[src/rtl/posit_enc_arbiter.sv]
// Round-robin arbiter sharing a single posit_encoder among NUM_REQ requesters.
// Latches the winner's unpacked fields, runs the start/received handshake, and returns the posit with a one-cycle ack.
module posit_enc_arbiter #(
   parameter int NUM_REQ = 4,
   parameter int TIMEOUT = 255,
   localparam int IDW = (NUM_REQ > 1) ? $clog2(NUM_REQ) : 1
) (
   input  logic                  clk,
   input  logic                  rst,
   input  logic [NUM_REQ-1:0]    req,
   input  logic [NUM_REQ-1:0]    req_sign,
   input  logic [6*NUM_REQ-1:0]  req_k,
   input  logic [3*NUM_REQ-1:0]  req_exp,
   input  logic [32*NUM_REQ-1:0] req_mant,
   output logic [NUM_REQ-1:0]    ack,
   output logic [31:0]           result,
   output logic [IDW-1:0]        result_id,
   output logic                  err,
   output logic                  busy,
   output logic                  enc_start,
   output logic                  enc_received,
   output logic                  enc_sign,
   output logic [5:0]            enc_k,
   output logic [2:0]            enc_exp,
   output logic [31:0]           enc_mant,
   input  logic [31:0]           enc_p_hold,
   input  logic                  enc_done
);

   typedef enum logic [1:0] {IDLE, ISSUE, RELEASE, RESPOND} state_t;

   localparam logic [31:0] NAR = 32'h8000_0000;

   state_t         state;
   logic [IDW-1:0] rr_ptr;
   logic [IDW-1:0] gnt_id;
   logic [IDW-1:0] win_id;
   logic           win_vld;
   logic [15:0]    timer;
   logic           timed_out;

   // Walk offsets from farthest to nearest so the nearest requester above rr_ptr wins.
   always_comb begin
      win_id  = '0;
      win_vld = 1'b0;
      for (int i = NUM_REQ; i >= 1; i--) begin
         if (req[(int'(rr_ptr) + i) % NUM_REQ]) begin
            win_id  = IDW'((int'(rr_ptr) + i) % NUM_REQ);
            win_vld = 1'b1;
         end
      end
   end

   always_ff @(posedge clk or posedge rst) begin
      if (rst) begin
         state        <= IDLE;
         rr_ptr       <= IDW'(NUM_REQ - 1);
         gnt_id       <= '0;
         timer        <= '0;
         timed_out    <= 1'b0;
         ack          <= '0;
         result       <= '0;
         result_id    <= '0;
         err          <= 1'b0;
         busy         <= 1'b0;
         enc_start    <= 1'b0;
         enc_received <= 1'b0;
         enc_sign     <= 1'b0;
         enc_k        <= '0;
         enc_exp      <= '0;
         enc_mant     <= '0;
      end else begin
         case (state)
            IDLE: begin
               if (win_vld) begin
                  gnt_id    <= win_id;
                  rr_ptr    <= win_id;
                  enc_sign  <= req_sign[win_id];
                  enc_k     <= req_k[6*int'(win_id) +: 6];
                  enc_exp   <= req_exp[3*int'(win_id) +: 3];
                  enc_mant  <= req_mant[32*int'(win_id) +: 32];
                  enc_start <= 1'b1;
                  busy      <= 1'b1;
                  timer     <= '0;
                  state     <= ISSUE;
               end
            end
            ISSUE: begin
               if (enc_done) begin
                  result       <= enc_p_hold;
                  timed_out    <= 1'b0;
                  enc_start    <= 1'b0;
                  enc_received <= 1'b1;
                  state        <= RELEASE;
               end else if (timer == 16'(TIMEOUT - 1)) begin
                  result       <= NAR;
                  timed_out    <= 1'b1;
                  enc_start    <= 1'b0;
                  enc_received <= 1'b1;
                  state        <= RELEASE;
               end else begin
                  timer <= timer + 16'd1;
               end
            end
            RELEASE: begin
               // The encoder may hold done for a while after received; wait it out.
               if (!enc_done) begin
                  enc_received <= 1'b0;
                  ack          <= NUM_REQ'(1) << gnt_id;
                  result_id    <= gnt_id;
                  err          <= timed_out;
                  state        <= RESPOND;
               end
            end
            RESPOND: begin
               ack       <= '0;
               result_id <= '0;
               err       <= 1'b0;
               busy      <= 1'b0;
               state     <= IDLE;
            end
            default: state <= IDLE;
         endcase
      end
   end

endmodule
[config.mk]
export PLATFORM = asap7
export DESIGN_NAME = posit_enc_arbiter
export DESIGN_NICKNAME = d
export VERILOG_FILES = /design/src/rtl/posit_enc_arbiter.sv
export SDC_FILE = /design/constraint.sdc
export NUM_CORES = 1
export LEC_CHECK = 0
export ABC_AREA = 1
export BUFFER_PORTS_ARGS = -buffer_cell BUFx2_ASAP7_75t_R
export CORE_MARGIN = 2.5
export CORE_UTILIZATION = 48
export CORNER = BC
export CTS_CLUSTER_SIZE = 28
export DETAILED_ROUTE_END_ITERATION = 12
export PLACE_DENSITY = 0.82
export SLEW_MARGIN = 20
export SYNTH_ARGS = -nofsm -noshare
export SYNTH_HDL_FRONTEND = slang
export SYNTH_SLANG_ARGS = --single-unit
export TNS_END_PERCENT = 30
[constraint.sdc]
# times in ps, capacitances in fF
create_clock -name clk -period 290 [get_ports clk]
set_input_delay 29 -clock clk [delete_from_list [all_inputs] [get_ports clk]]
set_output_delay 29 -clock clk [all_outputs]
set_load 0.5 [all_outputs]
==> impl_metrics.py, run 1 <==
metrics = {
    "layout": {
        "final_layout_size_suffix_gt1_share_pct": 39.7,
        "num-nets-final": 1629,
        "layout_commonest_cell": "BUFx2",
        "n_antenna_cell": 0,
        "fill_cells": 1070,
        "most-common-layout-cells": "BUFx2 (441), INVx1 (191), AOI21x1 (118)",
        "fin_area_um2": 151,
        "syn2layout_area_growth_pct": 38.0,
    },
    "sta": {
        "tns_ps": 0,
        "grt_setup_unrepaired": "no",
        "setup_viol": 0,
        "hold_viol_final": 0,
        "fmax_mhz": 3530,
        "finClkSkew_ps": 4.22,
        "worst_slew_pin_slew_ps": 173,
        "final.period_utilization_pct": 97.7,
        "max_slew_margin_pct": 46.1,
        "fin_crit_ps": 283,
        "drv_slew": 0,
    },
    "clock_network": {
        "numCtsBuffers": 9,
        "clk_path_buf_depth": 2,
        "clk_latency_ps": 52,
        "clock_sinks": 107,
        "clockRootBuffer": "BUFx4",
        "htree_levels": 3,
        "clk_pin_slew_ps": 30,
        "cts_tree": "built",
    },
    "logic_synthesis": {
        "yosys.cell_types.count": 28,
        "syn-cell-area_um2": 109,
        "syn-mean-instance-area_um2": 0.123,
        "synth-seq-cells": 107,
        "synth_seq_area_share_pct": 37.2,
        "ys_warn_count": 1,
        "postSynthCellCount": 890,
    },
    "placed_design": {
        "globalplace.congestion": 0.573,
        "placed_cell_area_um2": 137,
        "dp_hpwl_mm": 2.57,
        "io_buffer_count": 290,
    },
    "worst_setup_path": {
        "start_kind": "register",
        "end_kind": "register",
        "reg2regPathDepth": 11,
        "cp.arrival_ps": 322,
        "crit_fanout": 64,
        "r2r-start": "rr_ptr[0]$_DFFE_PP1P_",
        "reg2reg_setup_slack_ps": 7,
        "setup.worst_path.class": "register to register",
        "timing.rr.end": "enc_k[3]$_DFFE_PP0P_",
        "cp_data_required_time_ps": 329,
    },
    "die": {
        "die_h_um": 20.1,
        "io_pins": 291,
        "die_x_um": 20.1,
        "row_count": 55,
        "core_um2": 223,
        "start_util_pct": 49.0,
        "die-area_um2": 403,
    },
    "routing": {
        "drt_wl_total_mm": 3.37,
        "wl_per_cell_um": 2.19,
        "first_iter_violations": 157,
        "ant_nets": 0,
        "drcViolationCount": 0,
        "via_count": 9724,
        "drtPass1Iterations": 4,
        "via_per_inst": 6.33,
    },
    "grt": {
        "grt_pass1_vias": 9213,
        "grt_pass1_wl_mm": 5.05,
        "grt_usage_pct": 9.78,
        "grt_max_degree": 65,
        "overflow": 0,
    },
    "pwr": {
        "ir_drop_mv": 14.8,
        "powerDensity_nw_per_um2": 34200,
        "p_leak_nw": 74.0,
    },
    "hold_path": {
        "hold-path-endpoint": "enc_mant[2]$_DFFE_PP0P_",
        "min_from": "req_mant[98]",
        "min_path_cells": 4,
        "hold_class": "input pin to register",
    },
    "run": {
        "cap_violations": 0,
    },
    "outcome": {
        "status": "finished clean",
    },
}
cell type report:
class                   instances  area, um^2  share of cell area, %
clock buffers                  10        1.09                  0.726
inverters                     195        8.59                   5.70
well taps                     110        3.21                   2.13
repair buffers                464        34.7                   23.1
multi-input cells             538        56.2                   37.3
flip-flops and latches        107        40.6                   26.9
clock inverters                 6        1.53                   1.02
tie cells                     107        4.68                   3.11
Yosys cell counts, drive strengths merged:
| cell type | number | area share, % |
|---|---|---|
| INV | 195 | 7.9 |
| AOI21 | 118 | 13 |
| DFFASRHQN | 107 | 37 |
| NOR2 | 85 | 6.8 |
| NAND2 | 71 | 5.7 |
| AO21 | 62 | 5.0 |
| BUF | 49 | 3.6 |
| OR2 | 48 | 3.8 |
| AO22 | 31 | 3.7 |
| NAND3 | 28 | 4.1 |
| AND3 | 26 | 2.1 |
| OAI21 | 25 | 2.7 |
| AND2 | 11 | 0.88 |
| XOR2 | 9 | 1.3 |
| OA21 | 7 | 0.65 |
| AO32 | 6 | 0.64 |
| OR4 | 3 | 0.28 |
| AND4 | 2 | 0.19 |
| AND5 | 2 | 0.21 |
| XNOR2 | 2 | 0.29 |
| AO221 | 1 | 0.13 |
| OA22 | 1 | 0.13 |
| TIEHI | 1 | 0.040 |
metal layers:
metal  vias to the layer above  global-route usage [%]  wire (um)
M7                           -                       0          1
M5                           4                    4.83        263
M2                        5002                    18.5        988
M4                         168                    7.53        654
M1                        3752                       -          -
M3                         796                    17.7       1460
M6                           2                       0          0
worst max-delay path, cell delays in order, from the launching register on:
cell,delay [ps]
DFFASRHQNx1,48
BUFx6f,22
XOR2x2,33
NOR2x1,15
NOR2x1,11
OAI21x1,13
NAND2x2,13
BUFx10,27
AND3x1,30
OAI21x1,9
AOI21x1,9
BUFx2,14
state kept, by name, indices dropped and copies added (netlist names), 2 cells and up:
signal and count:
enc_mant 32, result 32, timer 16, enc_k 6, ack 4, enc_exp 3, gnt_id 2, result_id 2
rr_ptr 2, state 2
where the power goes:
group / internal [W] / switching (W) / leakage [nW]
clock network: 0.000113 / 0.000220 / 1.45
registers: 0.000890 / 0.000129 / 12.1
logic: 0.00159 / 0.00222 / 60.5
worst max-delay path by stage:
stage | start | to | slack, ps | cells past startpoint
floorplan | rr_ptr[0]$_DFFE_PP1P_ | enc_k[2]$_DFFE_PP0P_ | 31 | 13
global placement | rr_ptr[0]$_DFFE_PP1P_ | enc_mant[23]$_DFFE_PP0P_ | 24 | 10
detailed placement | rr_ptr[0]$_DFFE_PP1P_ | enc_mant[17]$_DFFE_PP0P_ | 19 | 10
CTS | rr_ptr[0]$_DFFE_PP1P_ | enc_mant[17]$_DFFE_PP0P_ | 5 | 11
global route | rr_ptr[0]$_DFFE_PP1P_ | enc_mant[21]$_DFFE_PP0P_ | 2 | 12
finish | rr_ptr[0]$_DFFE_PP1P_ | enc_k[3]$_DFFE_PP0P_ | 7 | 11
cell families after synthesis:
kind of cell / count (synthesis) / share of synthesized area (%)
flip-flops: 107 / 37.2
AO/OA/AOI/OAI: 251 / 25.5
buffers and inverters: 244 / 11.5
XOR/XNOR: 11 / 1.62
AND/OR/NAND/NOR: 276 / 24.2
other: 1 / 0.0401
metrics by stage:
stage               util, %  hold WS (ps)  cells  setup slack [ps]  power [W]
floorplan                 -          32.7    996              31.1    0.00397
global placement       61.4          38.4   1370              23.8    0.00450
detailed placement     61.4          38.8   1370              19.4    0.00454
CTS                    66.8       0.00366   1516              4.98    0.00508
global route           67.6        0.0109   1537              1.99    0.00536
finish                 67.6         0.906   1537              6.60    0.00516
repair_timing:
item,in CTS,in global routing
endpoints found under the setup margin,0,17
hold buffers,130,21
setup buffers,0,0
hold endpoints to repair,71,17
resized for setup,0,7
Note: power is estimated with default switching activity, not from simulation.
==> inputs of run 2 (changes only) <==
--- a/config.mk
+++ b/config.mk
@@ -7,12 +7,13 @@
 export LEC_CHECK = 0
 export ABC_AREA = 1
 export BUFFER_PORTS_ARGS = -buffer_cell BUFx2_ASAP7_75t_R
+export CORE_ASPECT_RATIO = 1.1
 export CORE_MARGIN = 2.5
-export CORE_UTILIZATION = 48
+export CORE_UTILIZATION = 33
 export CORNER = BC
 export CTS_CLUSTER_SIZE = 28
 export DETAILED_ROUTE_END_ITERATION = 12
-export PLACE_DENSITY = 0.82
+export PLACE_DENSITY = 0.61
 export SLEW_MARGIN = 20
 export SYNTH_ARGS = -nofsm -noshare
 export SYNTH_HDL_FRONTEND = slang
==> run 2 against run 1 <==
  * The flow now finishes with violations (negative setup slack)
  * Register-to-register slack lost 14 ps
  * Worst setup slack worse by 14 ps
  * Sequential share of layout area shrank 0.24 points
  * Clock skew down 0.48 ps
  * Fmax decreased by 4.6%
  * Power grew 1.8%
  * Largest cell class unchanged
  * Largest power group unchanged
==> impl_metrics.py, run 2 (synthesis results as in run 1) <==
metrics = {
    "clock_network": {
        "cts_tree": "built",
        "clk_latency_ps": 52,
        "clockRootBuffer": "BUFx4",
        "clock_sinks": 107,
        "clk_path_buf_depth": 2,
        "htree_levels": 3,
        "clk_pin_slew_ps": 24,
        "numCtsBuffers": 9,
    },
    "worst_setup_path": {
        "setup.worst_path.class": "register to register",
        "reg2regPathDepth": 11,
        "cp_data_required_time_ps": 331,
        "cp.arrival_ps": 338,
        "start_kind": "register",
        "end_kind": "register",
        "crit_fanout": 64,
    },
    "die": {
        "io_pins": 291,
        "die-area_um2": 538,
        "start_util_pct": 33.9,
        "die_x_um": 22.3,
        "die_h_um": 24.1,
        "core_um2": 322,
        "row_count": 69,
    },
    "layout": {
        "postLayoutCoreUtil_pct": 47.2,
        "regArea_um2": 40.6,
        "fin_area_um2": 152,
        "final_layout_size_suffix_gt1_share_pct": 40.0,
        "stdcell_count": 1574,
        "multiInputGateArea_um2": 56.2,
        "layout_commonest_cell": "BUFx2",
        "syn2layout_area_growth_pct": 39.3,
        "fill_cells": 1787,
        "num-nets-final": 1638,
        "n_antenna_cell": 0,
        "reg.largest.list": "enc_mant (32), result (32), timer (16)",
        "most-common-layout-cells": "BUFx2 (445), INVx1 (191), AOI21x1 (118)",
    },
    "placed_design": {
        "placed_cell_area_um2": 138,
        "place_inst": 1399,
        "io_buffer_count": 290,
        "globalplace.congestion": 0.561,
        "dp_hpwl_mm": 2.72,
    },
    "sta": {
        "final.period_utilization_pct": 102,
        "worst_slew_pin_slew_ps": 142,
        "fin_crit_ps": 297,
        "finClkSkew_ps": 3.74,
        "grt_setup_unrepaired": "no",
        "setup_viol": 15,
        "max_slew_margin_pct": 55.7,
        "fin_ws_ps": -7.22,
        "hold_ws_ps": 2.97,
        "drv_slew": 0,
        "hold_viol_final": 0,
        "fmax_mhz": 3360,
    },
    "grt": {
        "grt_max_degree": 65,
        "grt_pass1_wl_mm": 5.15,
        "use_m2_pct": 14.4,
        "grtUsagem3_pct": 13.4,
        "overflow": 0,
        "grt_pass1_vias": 9141,
        "m4_usage_pct": 5.04,
        "grt_usage_pct": 7.56,
        "gr-max-usage-layer": "M2",
    },
    "pwr": {
        "p_leak_nw": 74.9,
        "seq_power_share_pct": 19.3,
        "total_power_w": 0.00525,
        "p_switching_w": 0.00257,
        "powerDensity_nw_per_um2": 34600,
        "ir_drop_mv": 12.0,
        "p_clk_share_pct": 6.4,
        "sw_frac_of_total_pct": 48.8,
        "internal-power_w": 0.00269,
        "combinationalPowerShare_pct": 74.3,
    },
    "outcome": {
        "violations": "negative setup slack",
        "status": "complete, but fails checks",
    },
    "routing": {
        "drt_wl_total_mm": 3.43,
        "via_per_inst": 6.08,
        "drtPass1Iterations": 4,
        "via_count": 9571,
        "first_iter_violations": 143,
        "wl_per_cell_um": 2.18,
        "drcViolationCount": 0,
        "ant_nets": 0,
    },
    "hold_path": {
        "hold_class": "input pin to register",
        "min_path_cells": 5,
    },
    "run": {
        "cap_violations": 0,
    },
}
-- run 2: changes by cell type in the layout (fill, tap and decap cells not counted) --
cell	previous run	this run
BUFx12	0	1
INVx3	0	1
NAND2x2	5	4
NAND2x1	66	67
INVx4	1	0
BUFx2	441	445
CKINVDCx8	1	0
CKINVDCx5p33	1	2
CKINVDCx6p67	2	0
INVx5	1	2
BUFx6f	6	10
BUFx4f	0	1
-- run 2: area by class of cell --
type	count	share of cell area, %
clock buffers	11	0.873
clock inverters	5	0.604
inverters	195	5.65
multi-input cells	538	37.0
flip-flops and latches	107	26.7
well taps	138	2.65
tie cells	107	3.08
repair buffers	473	23.5
-- run 2: final timing paths --
path,start,to,slack (ps)
min in group asynchronous,rst,ack[0]$_DFFE_PP0P_,13
worst max-delay path,rr_ptr[0]$_DFFE_PP1P_,enc_mant[13]$_DFFE_PP0P_,-7
max in group asynchronous,rst,result[5]$_DFFE_PP0P_,194
worst max register to register,rr_ptr[0]$_DFFE_PP1P_,enc_mant[13]$_DFFE_PP0P_,-7
worst min register to register,enc_received$_DFFE_PP0P_,enc_received$_DFFE_PP0P_,38
worst min-delay path,req_mant[90],enc_mant[26]$_DFFE_PP0P_,3
-- run 2: metrics by stage --
| step | TNS [ps] | worst slack [ps] |
|---|---|---|
| final | -74.1 | -7.22 |
| after global placement | 0 | 23.8 |
| after floorplan | 0 | 31.1 |
| after CTS | 0 | 2.72 |
| after global routing | 0 | 0.379 |
| after detailed placement | 0 | 19.7 |
-- run 2: per-layer routing --
layer	part of all wire (%)	wire length (um)	vias to the layer above
M7	0	0	-
M6	0	0	0
M5	9.6	328	2
M4	15	511	173
M3	42	1450	613
M2	33	1140	5013
M1	-	-	3770
-- run 2: timing repair --
item	4_1_cts	5_1_grt
gates resized for setup	0	5
endpoints found under the setup margin	0	40
hold endpoints to repair	73	4
setup buffers	0	4
hold buffers	150	5
-- run 2: power groups by stage --
stage	clock, W	combinational [W]	sequential (W)
after floorplan	0	0.00294	0.00102
after global placement	0	0.00356	0.00103
after detailed placement	0	0.00358	0.00103
after CTS	0.000341	0.00384	0.00102
after global routing	0.000357	0.00410	0.00103
final	0.000334	0.00390	0.00102
-- run 2: critical path, cell delays in order (launching register included) --
cell and delay [ps]:
DFFASRHQNx1 48, BUFx4f 25, XOR2x2 34, OAI21x1 15, NAND2x1 14, AOI21x1 11
NAND2x2 13, BUFx10 23, AO21x1 28, NAND3x1 9, NAND2x1 9, BUFx2 14
==> inputs of run 3 (changes only) <==
--- a/config.mk
+++ b/config.mk
@@ -5,7 +5,7 @@
 export SDC_FILE = /design/constraint.sdc
 export NUM_CORES = 1
 export LEC_CHECK = 0
-export ABC_AREA = 1
+export ABC_AREA = 0
 export BUFFER_PORTS_ARGS = -buffer_cell BUFx2_ASAP7_75t_R
 export CORE_ASPECT_RATIO = 1.1
 export CORE_MARGIN = 2.5
@@ -13,7 +13,7 @@
 export CORNER = BC
 export CTS_CLUSTER_SIZE = 28
 export DETAILED_ROUTE_END_ITERATION = 12
-export PLACE_DENSITY = 0.61
+export PLACE_DENSITY = 0.63
 export SLEW_MARGIN = 20
 export SYNTH_ARGS = -nofsm -noshare
 export SYNTH_HDL_FRONTEND = slang
==> run 3 against run 2 <==
  * The run still ends with negative setup slack unresolved
  * Fmax rose by 2.1%
  * Critical path depth shrank 4
  * Routed wire length is 16% lower
  * Via count decreased by 18%
  * Register-to-register slack gained 6 ps
  * Combinational power decreased by 60%
  * Utilization up 0.86 points
  * Cell count fell by 22%
  * Worst setup slack improved by 6.0 ps
  * Power fell by 46%
==> impl_metrics.py, run 3 <==
metrics = {
    "outcome": {
        "status": "complete, but fails checks",
        "violations": "negative setup slack",
    },
    "placed_design": {
        "io_buffer_count": 290,
        "globalplace.congestion": 0.549,
        "place_inst": 1131,
        "dp_hpwl_mm": 2.26,
    },
    "clock_network": {
        "clk_latency_ps": 52,
        "clk_pin_slew_ps": 26,
        "clk_path_buf_depth": 2,
        "htree_levels": 3,
        "ctsHoldBuffers": 62,
        "numCtsBuffers": 9,
        "cts_resized": 0,
        "post-cts-setup-buffers": 0,
        "clockRootBuffer": "BUFx4",
        "clock_sinks": 107,
        "cts_tree": "built",
    },
    "logic_synthesis": {
        "syn-mean-instance-area_um2": 0.137,
        "yosysMostFrequentCell": "AND2x2",
        "synth_seq_area_share_pct": 45.8,
        "synth_common_cells": "AND2x2 (137), DFFASRHQNx1 (107), INVx1 (100)",
        "syn-cell-area_um2": 88.5,
        "async_flop_share_pct": 100,
        "postSynthCellCount": 644,
        "synth-seq-cells": 107,
        "ys.flop_type": "DFFASRHQNx1",
        "ys_warn_count": 1,
        "yosys.cell_types.count": 32,
        "synth_top_area_share_pct": 45.8,
        "synth_top_cell_by_area": "DFFASRHQNx1",
        "synthTopCellsByArea": "DFFASRHQNx1 (46%), AND2x2 (14%), AO221x1 (7.1%), AO21x1 (6.7%), INVx1 (4.9%)",
    },
    "die": {
        "die-area_um2": 457,
        "io_pins": 291,
        "die_x_um": 20.6,
        "row_count": 62,
        "die_h_um": 22.2,
        "core_um2": 260,
        "start_util_pct": 34.0,
    },
    "routing": {
        "wl_per_cell_um": 2.34,
        "first_iter_violations": 186,
        "drtPass1Iterations": 4,
        "drcViolationCount": 0,
        "drt_wl_total_mm": 2.89,
        "via_per_inst": 6.38,
        "via_count": 7877,
        "ant_nets": 0,
    },
    "sta": {
        "finClkSkew_ps": 5.02,
        "final.period_utilization_pct": 100,
        "tns_ps": -1.48,
        "hold_viol_final": 0,
        "fin_crit_ps": 291,
        "drv_slew": 0,
        "max_slew_margin_pct": 40.2,
        "fmax_mhz": 3430,
        "setup_viol": 3,
        "grt_setup_unrepaired": "no",
        "worst_slew_pin_slew_ps": 192,
        "fin_ws_ps": -1.18,
    },
    "grt": {
        "grt_pass1_wl_mm": 4.24,
        "grt_pass1_vias": 7348,
        "overflow": 0,
        "grt_max_degree": 86,
        "grt_usage_pct": 7.32,
    },
    "layout": {
        "final_layout_size_suffix_gt1_share_pct": 53.1,
        "layout_commonest_cell": "BUFx2",
        "fill_cells": 1352,
        "syn2layout_area_growth_pct": 41.5,
        "most-common-layout-cells": "BUFx2 (378), AND2x2 (137), DFFASRHQNx1 (107), TIEHIx1 (107), INVx1 (99)",
        "regArea_um2": 40.6,
        "num-nets-final": 1313,
        "n_antenna_cell": 0,
        "stdcell_count": 1235,
        "reg.largest.list": "enc_mant (32), result (32), timer (16)",
        "multiInputGateArea_um2": 40.1,
    },
    "pwr": {
        "combinationalPowerShare_pct": 54.6,
        "ir_drop_mv": 11.9,
        "seq_power_share_pct": 33.5,
        "internal-power_w": 0.00177,
        "p_switching_w": 0.00107,
        "p_leak_nw": 61.2,
        "total_power_w": 0.00284,
        "powerDensity_nw_per_um2": 22700,
        "sw_frac_of_total_pct": 37.6,
        "p_clk_share_pct": 11.8,
    },
    "worst_setup_path": {
        "reg2regPathDepth": 7,
        "cp_data_required_time_ps": 338,
        "start_kind": "register",
        "reg2reg_setup_slack_ps": -1,
        "setup.worst_path.class": "register to register",
        "crit_fanout": 85,
        "end_kind": "register",
        "cp.arrival_ps": 339,
    },
    "run": {
        "cap_violations": 0,
    },
    "hold_path": {
        "hold_class": "input pin to register",
        "min_path_cells": 3,
    },
}
-- run 3: kinds of logic (layout without fill, tap and decap cells) --
family	after synthesis	in the layout	synth area share (%)
compound gates	202	202	25.8
xor+xnor	7	7	1.27
buf+inv	146	507	8.80
flops	107	107	45.8
other cells	1	107	0.0494
simple gates	181	181	18.3
-- run 3: cell type report --
class | instances | share of cell area (%)
tap | 124 | 2.89
multi-input combinational | 390 | 32.0
clock inverter | 7 | 1.34
tie | 107 | 3.74
clock buffer | 9 | 0.734
inverter | 100 | 3.51
timing repair buffer | 391 | 23.3
sequential | 107 | 32.4
-- run 3: final timing paths --
check | startpoint | end
max in group asynchronous | rst | enc_received$_DFFE_PP0P_
max | rr_ptr[1]$_DFFE_PP1P_ | enc_mant[2]$_DFFE_PP0P_
min in group asynchronous | rst | busy$_DFFE_PP0P_
min reg2reg | enc_received$_DFFE_PP0P_ | enc_received$_DFFE_PP0P_
min | req_mant[32] | enc_mant[0]$_DFFE_PP0P_
max reg2reg | rr_ptr[1]$_DFFE_PP1P_ | enc_mant[2]$_DFFE_PP0P_
-- run 3: routing by layer --
| layer | GRT usage [%] | routed length [um] |
|---|---|---|
| M7 | 0 | 0 |
| M6 | 0 | 0 |
| M5 | 3.08 | 192 |
| M4 | 7.17 | 574 |
| M3 | 12.3 | 1150 |
| M2 | 14.0 | 972 |
-- run 3: critical path, cell delays in order, from the launching register on --
cell and delay (ps):
DFFASRHQNx1 59, INVx1 18, AO21x1 18, AOI221x1 21, BUFx24 28, AND2x2 41
OA21x2 17, AO221x1 22
-- run 3: power by group through the flow --
stage | clock network, W | registers, W | logic, W
global placement | 0 | 0.000965 | 0.00152
CTS | 0.000346 | 0.000952 | 0.00155
finish | 0.000336 | 0.000951 | 0.00155
floorplan | 0 | 0.000942 | 0.00113
global route | 0.000361 | 0.000964 | 0.00164
detailed placement | 0 | 0.000968 | 0.00153
-- run 3: through the flow --
step | setup WS [ps] | area [um^2] | utilization (%) | hold WS (ps)
2_1_floorplan | 55.8 | 93.1 | - | 30.9
3_3_place_gp | 47.2 | 116 | 44.6 | 38.4
3_5_place_dp | 42.9 | 116 | 44.6 | 38.6
4_1_cts | 40.1 | 123 | 47.4 | 0.0684
5_1_grt | 6.87 | 125 | 48.1 | 0.0695
6_report | -1.18 | 125 | 48.1 | 2.77
